==> src/rtl/sn_to_bn.sv <==
// Stochastic-to-binary converter: counts the ones in a window of 2^BN_WIDTH
// valid stream bits and presents the saturated count as a binary value.
module sn_to_bn #(
  parameter int BN_WIDTH = 4
) (
  input  logic                i_clk_stb,
  input  logic                i_rst_n_stb,
  input  logic                i_start_stb,
  input  logic                i_stop_stb,
  input  logic                i_sn_bit,
  input  logic                i_sn_valid,
  output logic [BN_WIDTH-1:0] o_bn,
  output logic                o_bn_valid,
  output logic                o_busy
);

  localparam int CW = BN_WIDTH + 1;
  localparam logic [CW-1:0] LAST_IDX = CW'(2**BN_WIDTH - 1);

  typedef enum logic [1:0] {IDLE, COUNT, DONE} state_t;

  state_t        state;
  logic [CW-1:0] ones_cnt;
  logic [CW-1:0] bit_cnt;
  logic [CW-1:0] ones_next;

  // Stream handshake: i_sn_bit is consumed on every rising edge in COUNT where
  // i_sn_valid is high; there is no backpressure, the source never waits.
  assign ones_next = ones_cnt + CW'(i_sn_bit);

  always_ff @(posedge i_clk_stb or negedge i_rst_n_stb) begin
    if (!i_rst_n_stb) begin
      state      <= IDLE;
      ones_cnt   <= '0;
      bit_cnt    <= '0;
      o_bn       <= '0;
      o_bn_valid <= 1'b0;
      o_busy     <= 1'b0;
    end else begin
      o_bn_valid <= 1'b0;
      case (state)
        IDLE, DONE: begin
          // DONE behaves like IDLE for start/stop, which allows back-to-back windows.
          if (i_start_stb && !i_stop_stb) begin
            state    <= COUNT;
            ones_cnt <= '0;
            bit_cnt  <= '0;
            o_busy   <= 1'b1;
          end else begin
            state  <= IDLE;
            o_busy <= 1'b0;
          end
        end
        COUNT: begin
          if (i_stop_stb) begin
            state  <= IDLE;
            o_busy <= 1'b0;
          end else if (i_sn_valid) begin
            bit_cnt  <= bit_cnt + 1'b1;
            ones_cnt <= ones_next;
            if (bit_cnt == LAST_IDX) begin
              state      <= DONE;
              o_busy     <= 1'b0;
              o_bn_valid <= 1'b1;
              o_bn       <= ones_next[BN_WIDTH] ? '1 : ones_next[BN_WIDTH-1:0];
            end
          end
        end
        default: begin
          state  <= IDLE;
          o_busy <= 1'b0;
        end
      endcase
    end
  end

endmodule

==> config.mk <==
export PLATFORM = ihp-sg13g2
export DESIGN_NAME = sn_to_bn
export DESIGN_NICKNAME = d
export VERILOG_FILES = /design/src/rtl/sn_to_bn.sv
export SDC_FILE = /design/constraint.sdc
export NUM_CORES = 1
export LEC_CHECK = 0
export BUFFER_PORTS_ARGS = -buffer_cell sg13g2_buf_2
export CAP_MARGIN = 40
export CORE_ASPECT_RATIO = 1.4
export CORE_MARGIN = 20
export CORE_UTILIZATION = 25
export DETAILED_ROUTE_END_ITERATION = 12
export SLEW_MARGIN = 20
export SYNTH_ARGS = -nofsm -noshare
export SYNTH_HDL_FRONTEND = slang
export SYNTH_SLANG_ARGS = --single-unit
export TNS_END_PERCENT = 50
==> constraint.sdc <==
create_clock -name i_clk_stb -period 1.5 [get_ports i_clk_stb]
set_clock_uncertainty 0.1 [all_clocks]
set_input_delay 0.15 -clock i_clk_stb [delete_from_list [all_inputs] [get_ports i_clk_stb]]
set_output_delay 0.15 -clock i_clk_stb [all_outputs]
set_load 0.005 [all_outputs]
==> results of run 1 <==
[synthesized netlist by cell type (all sizes together)]
master  count  area share [%]
a21o        3             2.5
a21oi       6             3.6
and2        4             2.4
and4        1            0.97
buf         2            0.97
dfrbpq     17              56
inv         2            0.73
mux2        1             1.2
nand2       6             2.9
nand2b      6             4.0
nand3       3             1.8
nand3b      2             1.7
nand4       1            0.73
nor2        6             2.9
nor2b       2             1.2
nor3        1            0.61
nor4        2             2.2
o21ai      14             8.5
or2         1            0.61
or3         1            0.85
xnor2       1            0.97
xor2        3             2.9
[final cells by class]
type                            count  area (um2)  share of cell area [%]
Clock buffer                        5        72.6                    4.23
Clock inverter                      3        16.3                   0.951
Inverter                            2        10.9                   0.634
Multi-Input combinational cell     64         639                    37.2
Sequential cell                    17         833                    48.5
Timing Repair Buffer               16         145                    8.46
[critical path: cells and delay by family]
kind,cells,cell delay (ns)
buf+inv,3,0.58
compound gates,1,0.09
simple gates,3,0.42
[layer usage]
| layer | global-route usage [%] | up-vias |
|---|---|---|
| Metal1 | - | 352 |
| Metal2 | 7.95 | 315 |
| Metal3 | 3.36 | 5 |
| Metal4 | 0 | 0 |
| Metal5 | 0 | - |
[report_power, final]
| group | total (mW) | internal [mW] | switching [mW] |
|---|---|---|---|
| sequential | 0.648 | 0.635 | 0.0126 |
| combinational | 0.0574 | 0.0246 | 0.0328 |
| clock | 0.236 | 0.128 | 0.107 |
| total | 0.941 | 0.788 | 0.153 |
[per-stage QoR]
| stage | utilization, % | worst slack, ns | cell area (um2) |
|---|---|---|---|
| after global routing | 30.5 | 0.131 | 1720 |
| after global placement | 28.6 | 0.296 | 1610 |
| after floorplan | - | 0.375 | 1500 |
| after detailed placement | 28.6 | 0.242 | 1610 |
| final | 30.5 | 0.228 | 1720 |
| after CTS | 30.5 | 0.225 | 1720 |
[kinds of logic after synthesis]
logic type	Yosys count	share of synthesized area, %
xor gates and xnor gates	4	3.88
buffers and inverters	4	1.70
AOI/OAI and AO/OA	23	14.7
DFF	17	55.6
and+or+nand+nor	36	22.9
muxes	1	1.21
[registers in the layout (all words and copies together) (netlist names)]
signal      cells
o_bn            4
o_bn_valid      1
ones_cnt        5
bit_cnt         5
state           2
[path summary, 6_finish.rpt]
| kind | startpoint | cells past startpoint | slack [ns] | to |
|---|---|---|---|---|
| worst max-delay path | i_stop_stb | 7 | 0.23 | ones_cnt[0] |
| worst min-delay path | i_rst_n_stb | 1 | 0.04 | o_bn_valid |
| worst max register to register | bit_cnt[2] | 5 | 0.24 | o_bn[2] |
| worst min register to register | o_bn[3] | 2 | 0.20 | o_bn[3] |
| max in group asynchronous | i_rst_n_stb | 2 | 0.97 | bit_cnt[3] |
| min in group i_clk_stb | i_start_stb | 3 | 0.07 | state[0] |
[repair_timing]
action,in CTS,in global routing
endpoints found under the hold margin,1,0
endpoints found under the setup margin,0,0
hold buffers,1,0
==> results.py, run 1 <==
metrics = {
    "sta": {
        "holdWs_ns": 0.0363,
        "setup_viol": 0,
        "post-route-period-util_pct": 84.8,
        "maxSlewViolCount": 0,
        "finalHoldViolCount": 0,
        "period_needed_ns": 1.27,
        "max_freq_ghz": 0.786,
        "tns_ns": 0,
        "max_slew.worst_pin.slew_ns": 0.230,
        "slew_headroom_pct": 90.8,
        "drv_fanout": 0,
        "rsz0062_at_grt": "no",
    },
    "run": {
        "cap_violations": 0,
    },
    "worst_setup_path": {
        "crit_required_ns": 1.47,
        "cp-start-kind": "primary input",
        "cp_max_fo": 8,
        "crit_type": "in -> reg",
        "max_stage_delay_ns": 0.36,
        "cp_slowest_cell": "dlygate4sd3_1",
        "crit_chain": "dlygate4sd3_1 > buf_2 > nand2b_1 > or2_1 > buf_1 > nor3_1 > a21o_1",
        "cp-end-kind": "flip-flop",
        "crit_arrival_ns": 1.25,
    },
    "placement": {
        "gp_congestion": 0.456,
        "numPortBuffers": 11,
        "place_inst": 98,
        "dp_hpwl_um": 1930,
    },
    "logic_synthesis": {
        "seq_area_frac_synth_pct": 55.6,
        "syn_inst": 85,
        "syn_avg_cell_area_um2": 17.6,
        "yosys_warnings": 1,
        "synth_seq_cells": 17,
        "synthDistinctLibCells": 24,
        "syn-num-nets": 91,
        "syn-cell-area_um2": 1500,
    },
    "routing": {
        "drt-pass1-iter-count": 4,
        "via_per_inst": 6.28,
        "avgRoutedWirePerCell_um": 23.3,
        "routed_wl_um": 2490,
        "wl_metal4_um": 28,
        "wl_metal2_um": 1560,
        "drc": 0,
        "drt_iter0_drc": 21,
        "dr.max_layer_used": "Metal4",
        "postRouteAntennaNets": 0,
        "wl_metal3_um": 905,
        "via_count": 672,
    },
    "clock_network": {
        "htree_num_levels": 2,
        "cts_setup_buffers": 0,
        "cts_sinks": 17,
        "root_buffer": "buf_4",
        "path_clk_slew_ns": 0.04,
        "cts_resized": 0,
        "clk_path_buf_depth": 2,
        "numCtsBuffers": 5,
        "clk_latency_ns": 0.19,
        "cts_tree": "done",
    },
    "finish": {
        "fillers": 387,
        "final_common_cell": "dfrbpq_1",
        "drive_above_1_share_pct": 16.8,
        "antenna_cells": 0,
        "final_nets": 112,
        "areaGrowthSynthToFinish_pct": 14.7,
        "layout_common_cells": "dfrbpq_1, o21ai_1, buf_2",
        "finalNonFillerCells": 107,
    },
    "floorplanning": {
        "core-area_um2": 5630,
        "std_cell_rows": 23,
        "start_util_pct": 26.6,
        "chipWidth_um": 105,
        "die_y_um": 132,
        "ios": 12,
        "dieArea_um2": 13900,
        "n_tap_cell": 0,
    },
    "grt": {
        "grt-ovfl-total": 0,
        "grt_usage_pct": 2.69,
        "grt_pass1_vias": 634,
        "grt_first_pass_wirelength_um": 3900,
        "grt_max_degree": 9,
        "antenna_found_initial": 0,
    },
    "run_status": {
        "status": "finished clean",
    },
    "power": {
        "p_leak_nw": 249,
        "vdd_ir_drop_max_mv": 1.61,
        "power_mw": 0.941,
        "power-per-cell-area_nw_per_um2": 548,
    },
    "hold_path": {
        "hold_class": "in -> async",
    },
}
No activity file was read; power rests on OpenSTA's default activity.
==> run 2: changes to the inputs <==
Clock period 1.5 ns to 1.2 ns, I/O delays scaled along.
==> run 2 against run 1 <==
Routed wire length is 0.68% lower. First-iteration DRC count is 9.5% higher. Clock power grew 24%. Critical path depth down 2. Sequential power increased by 24%. Hold slack gained 0.019 ns. Non-clock buffer count increased by 4. Via count is 1.6% higher.
==> results.py, run 2 (synthesis gave the netlist of run 1 again) <==
metrics = {
    "run_status": {
        "status": "finished clean",
    },
    "finish": {
        "seq_area_um2": 833,
        "layout_common_cells": "dfrbpq_1, o21ai_1, buf_2",
        "final_nets": 116,
        "top_regs": "bit_cnt (5), ones_cnt (5), o_bn (4)",
        "drive_above_1_share_pct": 17.1,
        "multi_input_area_um2": 639,
        "antenna_cells": 0,
        "areaGrowthSynthToFinish_pct": 17.3,
        "fillers": 391,
        "final_common_cell": "dfrbpq_1",
    },
    "worst_setup_path": {
        "crit_family": "simple AND/OR/NAND/NOR gates",
        "crit_required_ns": 1.15,
        "cp-end-kind": "flip-flop",
        "crit_chain": "nand4_1 > nor4_2 > buf_2 > and2_1 > a21oi_1",
        "crit_arrival_ns": 1.08,
        "cp_slowest_cell": "dfrbpq_1",
        "crit_type": "reg -> reg",
        "crit_cells": 5,
        "critPathBufInv": 1,
        "max_stage_delay_ns": 0.22,
        "reg2regPathDepth": 5,
        "cp-start-kind": "flip-flop",
        "cp_max_fo": 8,
    },
    "placement": {
        "dp_hpwl_um": 1880,
        "numPortBuffers": 11,
        "gp_congestion": 0.456,
    },
    "sta": {
        "max_slew.worst_pin.slew_ns": 0.228,
        "tns_ns": 0,
        "period_needed_ns": 1.13,
        "rsz0062_at_grt": "no",
        "setup_viol": 0,
        "finalHoldViolCount": 0,
        "max_freq_ghz": 0.886,
        "slew_headroom_pct": 90.9,
        "drv_fanout": 0,
        "post-route-period-util_pct": 94.0,
        "maxSlewViolCount": 0,
    },
    "floorplanning": {
        "dieArea_um2": 13900,
        "die_y_um": 132,
        "start_util_pct": 26.6,
        "n_tap_cell": 0,
        "ios": 12,
        "std_cell_rows": 23,
        "chipWidth_um": 105,
        "core-area_um2": 5630,
    },
    "routing": {
        "drt_iter0_drc": 23,
        "postRouteAntennaNets": 0,
        "via_per_inst": 6.15,
        "avgRoutedWirePerCell_um": 22.3,
        "routed_wl_um": 2480,
        "via_count": 683,
        "drc": 0,
        "drt-pass1-iter-count": 4,
    },
    "power": {
        "power-per-cell-area_nw_per_um2": 671,
        "power_mw": 1.18,
        "vdd_ir_drop_max_mv": 2.65,
        "p_leak_nw": 246,
    },
    "grt": {
        "grt_first_pass_wirelength_um": 3920,
        "grt_pass1_vias": 650,
        "antenna_found_initial": 0,
        "grt_usage_pct": 2.61,
        "grt_max_degree": 9,
        "grt-ovfl-total": 0,
    },
    "hold_path": {
        "whs_path_depth": 3,
        "hold_class": "in -> reg",
    },
    "clock_network": {
        "cts_sinks": 17,
        "numCtsBuffers": 5,
        "path_clk_slew_ns": 0.04,
        "cts_setup_buffers": 0,
        "root_buffer": "buf_4",
        "htree_num_levels": 2,
        "cts_tree": "done",
        "clk_latency_ns": 0.18,
        "clk_path_buf_depth": 2,
    },
    "run": {
        "cap_violations": 0,
    },
}
==> run 2: power breakdown <==
part           total (mW)  switching, mW  internal [mW]
Clock               0.293          0.132          0.160
Combinational      0.0796         0.0454         0.0342
Sequential          0.806         0.0124          0.794
==> run 2: worst register-to-register path, stage delays in order, from the launching register on <==
cell      delay [ns]
dfrbpq_1        0.22
nand4_1         0.19
nor4_2          0.18
buf_2           0.15
and2_1          0.10
a21oi_1         0.06
==> run 2: repair_timing <==
action | CTS | global route
setup endpoints to repair | 0 | 4
gates resized for setup | 0 | 1
hold buffers | 1 | 1
hold endpoints to repair | 1 | 1
==> run 2: per-stage QoR <==
stage	util [%]	hold WS (ns)	instance area [um2]	std cells	worst slack (ns)
2_1_floorplan	-	0.0727	1500	85	0.0749
3_3_place_gp	29.0	0.150	1630	101	0.105
3_5_place_dp	29.0	0.161	1630	101	0.0492
4_1_cts	30.9	0.00429	1740	110	0.0338
5_1_grt	31.2	0.0697	1760	111	0.00344
6_report	31.2	0.0552	1760	111	0.0716
==> run 2: path summary, 6_finish.rpt <==
check,start,to,slack [ns]
max in group asynchronous,i_rst_n_stb,bit_cnt[3],0.32
setup reg to reg,bit_cnt[2],o_bn[0],0.07
hold / removal,i_start_stb,state[0],0.06
setup / recovery,bit_cnt[2],o_bn[0],0.07
min in group asynchronous,i_rst_n_stb,o_bn[1],0.38
hold reg to reg,o_bn[2],o_bn[2],0.21
==> run 2: area by class of cell <==
| class | count | share of cell area, % |
|---|---|---|
| Sequential cell | 17 | 47.4 |
| Inverter | 2 | 0.620 |
| Timing Repair Buffer | 20 | 10.5 |
| Clock buffer | 5 | 4.13 |
| Multi-Input combinational cell | 64 | 36.4 |
| Clock inverter | 3 | 0.930 |
==> run 2: layer usage <==
| layer | GRT usage [%] | wire length (um) | vias to the layer above |
|---|---|---|---|
| Metal5 | 0 | 0 | - |
| Metal4 | 0 | 13 | 0 |
| Metal3 | 3.63 | 944 | 4 |
| Metal2 | 7.26 | 1520 | 318 |
| Metal1 | - | - | 361 |
==> run 3: changes to the inputs <==
Settings changed: RECOVER_POWER from default to 50.
==> run 3 against run 2 <==
Sequential share of layout area rose by 0.35 points. Fmax rose by 0.13%. First-iteration DRC count fell by 8.7%. Final area fell by 0.72%. Sequential power barely moved. Final cell count did not move. Largest power group unchanged.
==> results.py, run 3 (synthesis gave the netlist of run 1 again) <==
metrics = {
    "run_status": {
        "status": "finished clean",
    },
    "clock_network": {
        "clk_path_buf_depth": 2,
        "cts_tree": "done",
        "path_clk_slew_ns": 0.04,
        "clk_latency_ns": 0.18,
        "numCtsBuffers": 5,
        "htree_num_levels": 2,
        "cts_sinks": 17,
        "root_buffer": "buf_4",
    },
    "power": {
        "p_int_mw": 0.986,
        "p_leak_nw": 246,
        "p_sw_share_pct": 16.2,
        "p_switching_mw": 0.190,
        "seq_power_share_pct": 68.5,
        "power-per-cell-area_nw_per_um2": 675,
        "power.share.combinational_pct": 6.6,
        "pwr-share-clk_pct": 24.9,
        "vdd_ir_drop_max_mv": 2.65,
    },
    "worst_setup_path": {
        "crit_type": "reg -> reg",
        "reg2reg_from": "bit_cnt[2]",
        "reg2regPathDepth": 5,
        "crit_required_ns": 1.15,
        "crit_arrival_ns": 1.08,
        "cp-start-kind": "flip-flop",
        "worstSetupEndpoint": "o_bn[0]",
        "worst-r2r-setup-slack_ns": 0.07,
        "cp_max_fo": 8,
        "cp-end-kind": "flip-flop",
        "rr_endpoint": "o_bn[0]",
        "startpoint": "bit_cnt[2]",
    },
    "finish": {
        "drive_above_1_share_pct": 10.8,
        "layout_common_cells": "dfrbpq_1, o21ai_1, buf_1",
        "final_area_um2": 1740,
        "antenna_cells": 0,
        "top_regs": "bit_cnt (5), ones_cnt (5), o_bn (4)",
        "multi_input_area_um2": 639,
        "seq_area_um2": 833,
        "final_common_cell": "dfrbpq_1",
        "areaGrowthSynthToFinish_pct": 16.5,
        "fillers": 394,
        "final_nets": 116,
    },
    "floorplanning": {
        "dieArea_um2": 13900,
        "die_y_um": 132,
        "ios": 12,
        "start_util_pct": 26.6,
        "core-area_um2": 5630,
        "chipWidth_um": 105,
        "n_tap_cell": 0,
        "std_cell_rows": 23,
    },
    "sta": {
        "period_needed_ns": 1.13,
        "rsz0062_at_grt": "no",
        "setup_viol": 0,
        "drv_fanout": 0,
        "holdWs_ns": 0.0563,
        "finalHoldViolCount": 0,
        "tns_ns": 0,
        "maxSlewViolCount": 0,
        "max_slew.worst_pin.slew_ns": 0.228,
        "slew_headroom_pct": 90.9,
        "post-route-period-util_pct": 93.9,
        "max_freq_ghz": 0.887,
    },
    "grt": {
        "grt_first_pass_wirelength_um": 3920,
        "grt_usage_pct": 2.61,
        "grt_pass1_vias": 650,
        "grt_max_degree": 9,
        "antenna_found_initial": 0,
        "grt-ovfl-total": 0,
    },
    "hold_path": {
        "hold_class": "in -> reg",
        "whs_path_depth": 3,
    },
    "routing": {
        "avgRoutedWirePerCell_um": 22.2,
        "via_per_inst": 6.14,
        "drt_iter0_drc": 21,
        "drt-pass1-iter-count": 4,
        "routed_wl_um": 2470,
        "postRouteAntennaNets": 0,
        "via_count": 682,
        "drc": 0,
    },
    "placement": {
        "numPortBuffers": 11,
        "placed_area_um2": 1630,
        "gp_congestion": 0.456,
        "dp_hpwl_um": 1880,
    },
    "run": {
        "cap_violations": 0,
    },
}
[run 3: metal layers]
layer | routed length (um) | global-route usage [%] | part of all wire (%)
Metal2 | 1520 | 7.26 | 61
Metal3 | 936 | 3.63 | 38
Metal4 | 13 | 0 | 0.53
Metal5 | 0 | 0 | 0
[run 3: layout make-up]
class                      instances  area share [%]
clock buffer                       5            4.16
clock inverter                     3           0.937
inverter                           2           0.624
multi-input combinational         64            36.6
sequential                        17            47.8
timing repair buffer              20            9.89
[run 3: what timing repair did]
| item | CTS | global route |
|---|---|---|
| hold buffers | 1 | 1 |
| gates resized for setup | 0 | 1 |
| endpoints found under the hold margin | 1 | 1 |
| setup buffers | 0 | 0 |
| setup endpoints to repair | 0 | 4 |
[run 3: per-stage QoR]
step                      cells  worst slack, ns  total power, mW  utilization, %
after detailed placement    101           0.0492            0.890            29.0
after floorplan              85           0.0749            0.853               -
after CTS                   110           0.0338             1.18            30.9
after global placement      101            0.105            0.885            29.0
after global routing        111          0.00344             1.21            31.0
final                       111           0.0731             1.18            31.0
[run 3: worst max-delay path, stage by stage (launching register included)]
cell and delay [ns]:
dfrbpq_1 0.22, nand4_1 0.19, nor4_2 0.18, buf_2 0.15
and2_1 0.10, a21oi_1 0.06
[run 3: power by group through the flow]
| stage | registers (mW) | logic [mW] | clock network [mW] |
|---|---|---|---|
| 3_3_place_gp | 0.814 | 0.0715 | 0 |
| 5_1_grt | 0.808 | 0.0859 | 0.319 |
| 6_report | 0.806 | 0.0773 | 0.293 |
| 3_5_place_dp | 0.815 | 0.0756 | 0 |
| 4_1_cts | 0.806 | 0.0778 | 0.299 |
| 2_1_floorplan | 0.815 | 0.0380 | 0 |
[run 3: worst min path at each step]
stage                     start       end  slack (ns)
finish              i_start_stb  state[0]        0.06
floorplan            i_stop_stb  state[0]        0.07
global route         i_sn_valid  state[1]        0.07
global placement     i_stop_stb  state[0]        0.15
detailed placement   i_stop_stb  state[0]        0.16
CTS                 i_rst_n_stb   o_bn[1]       0.004
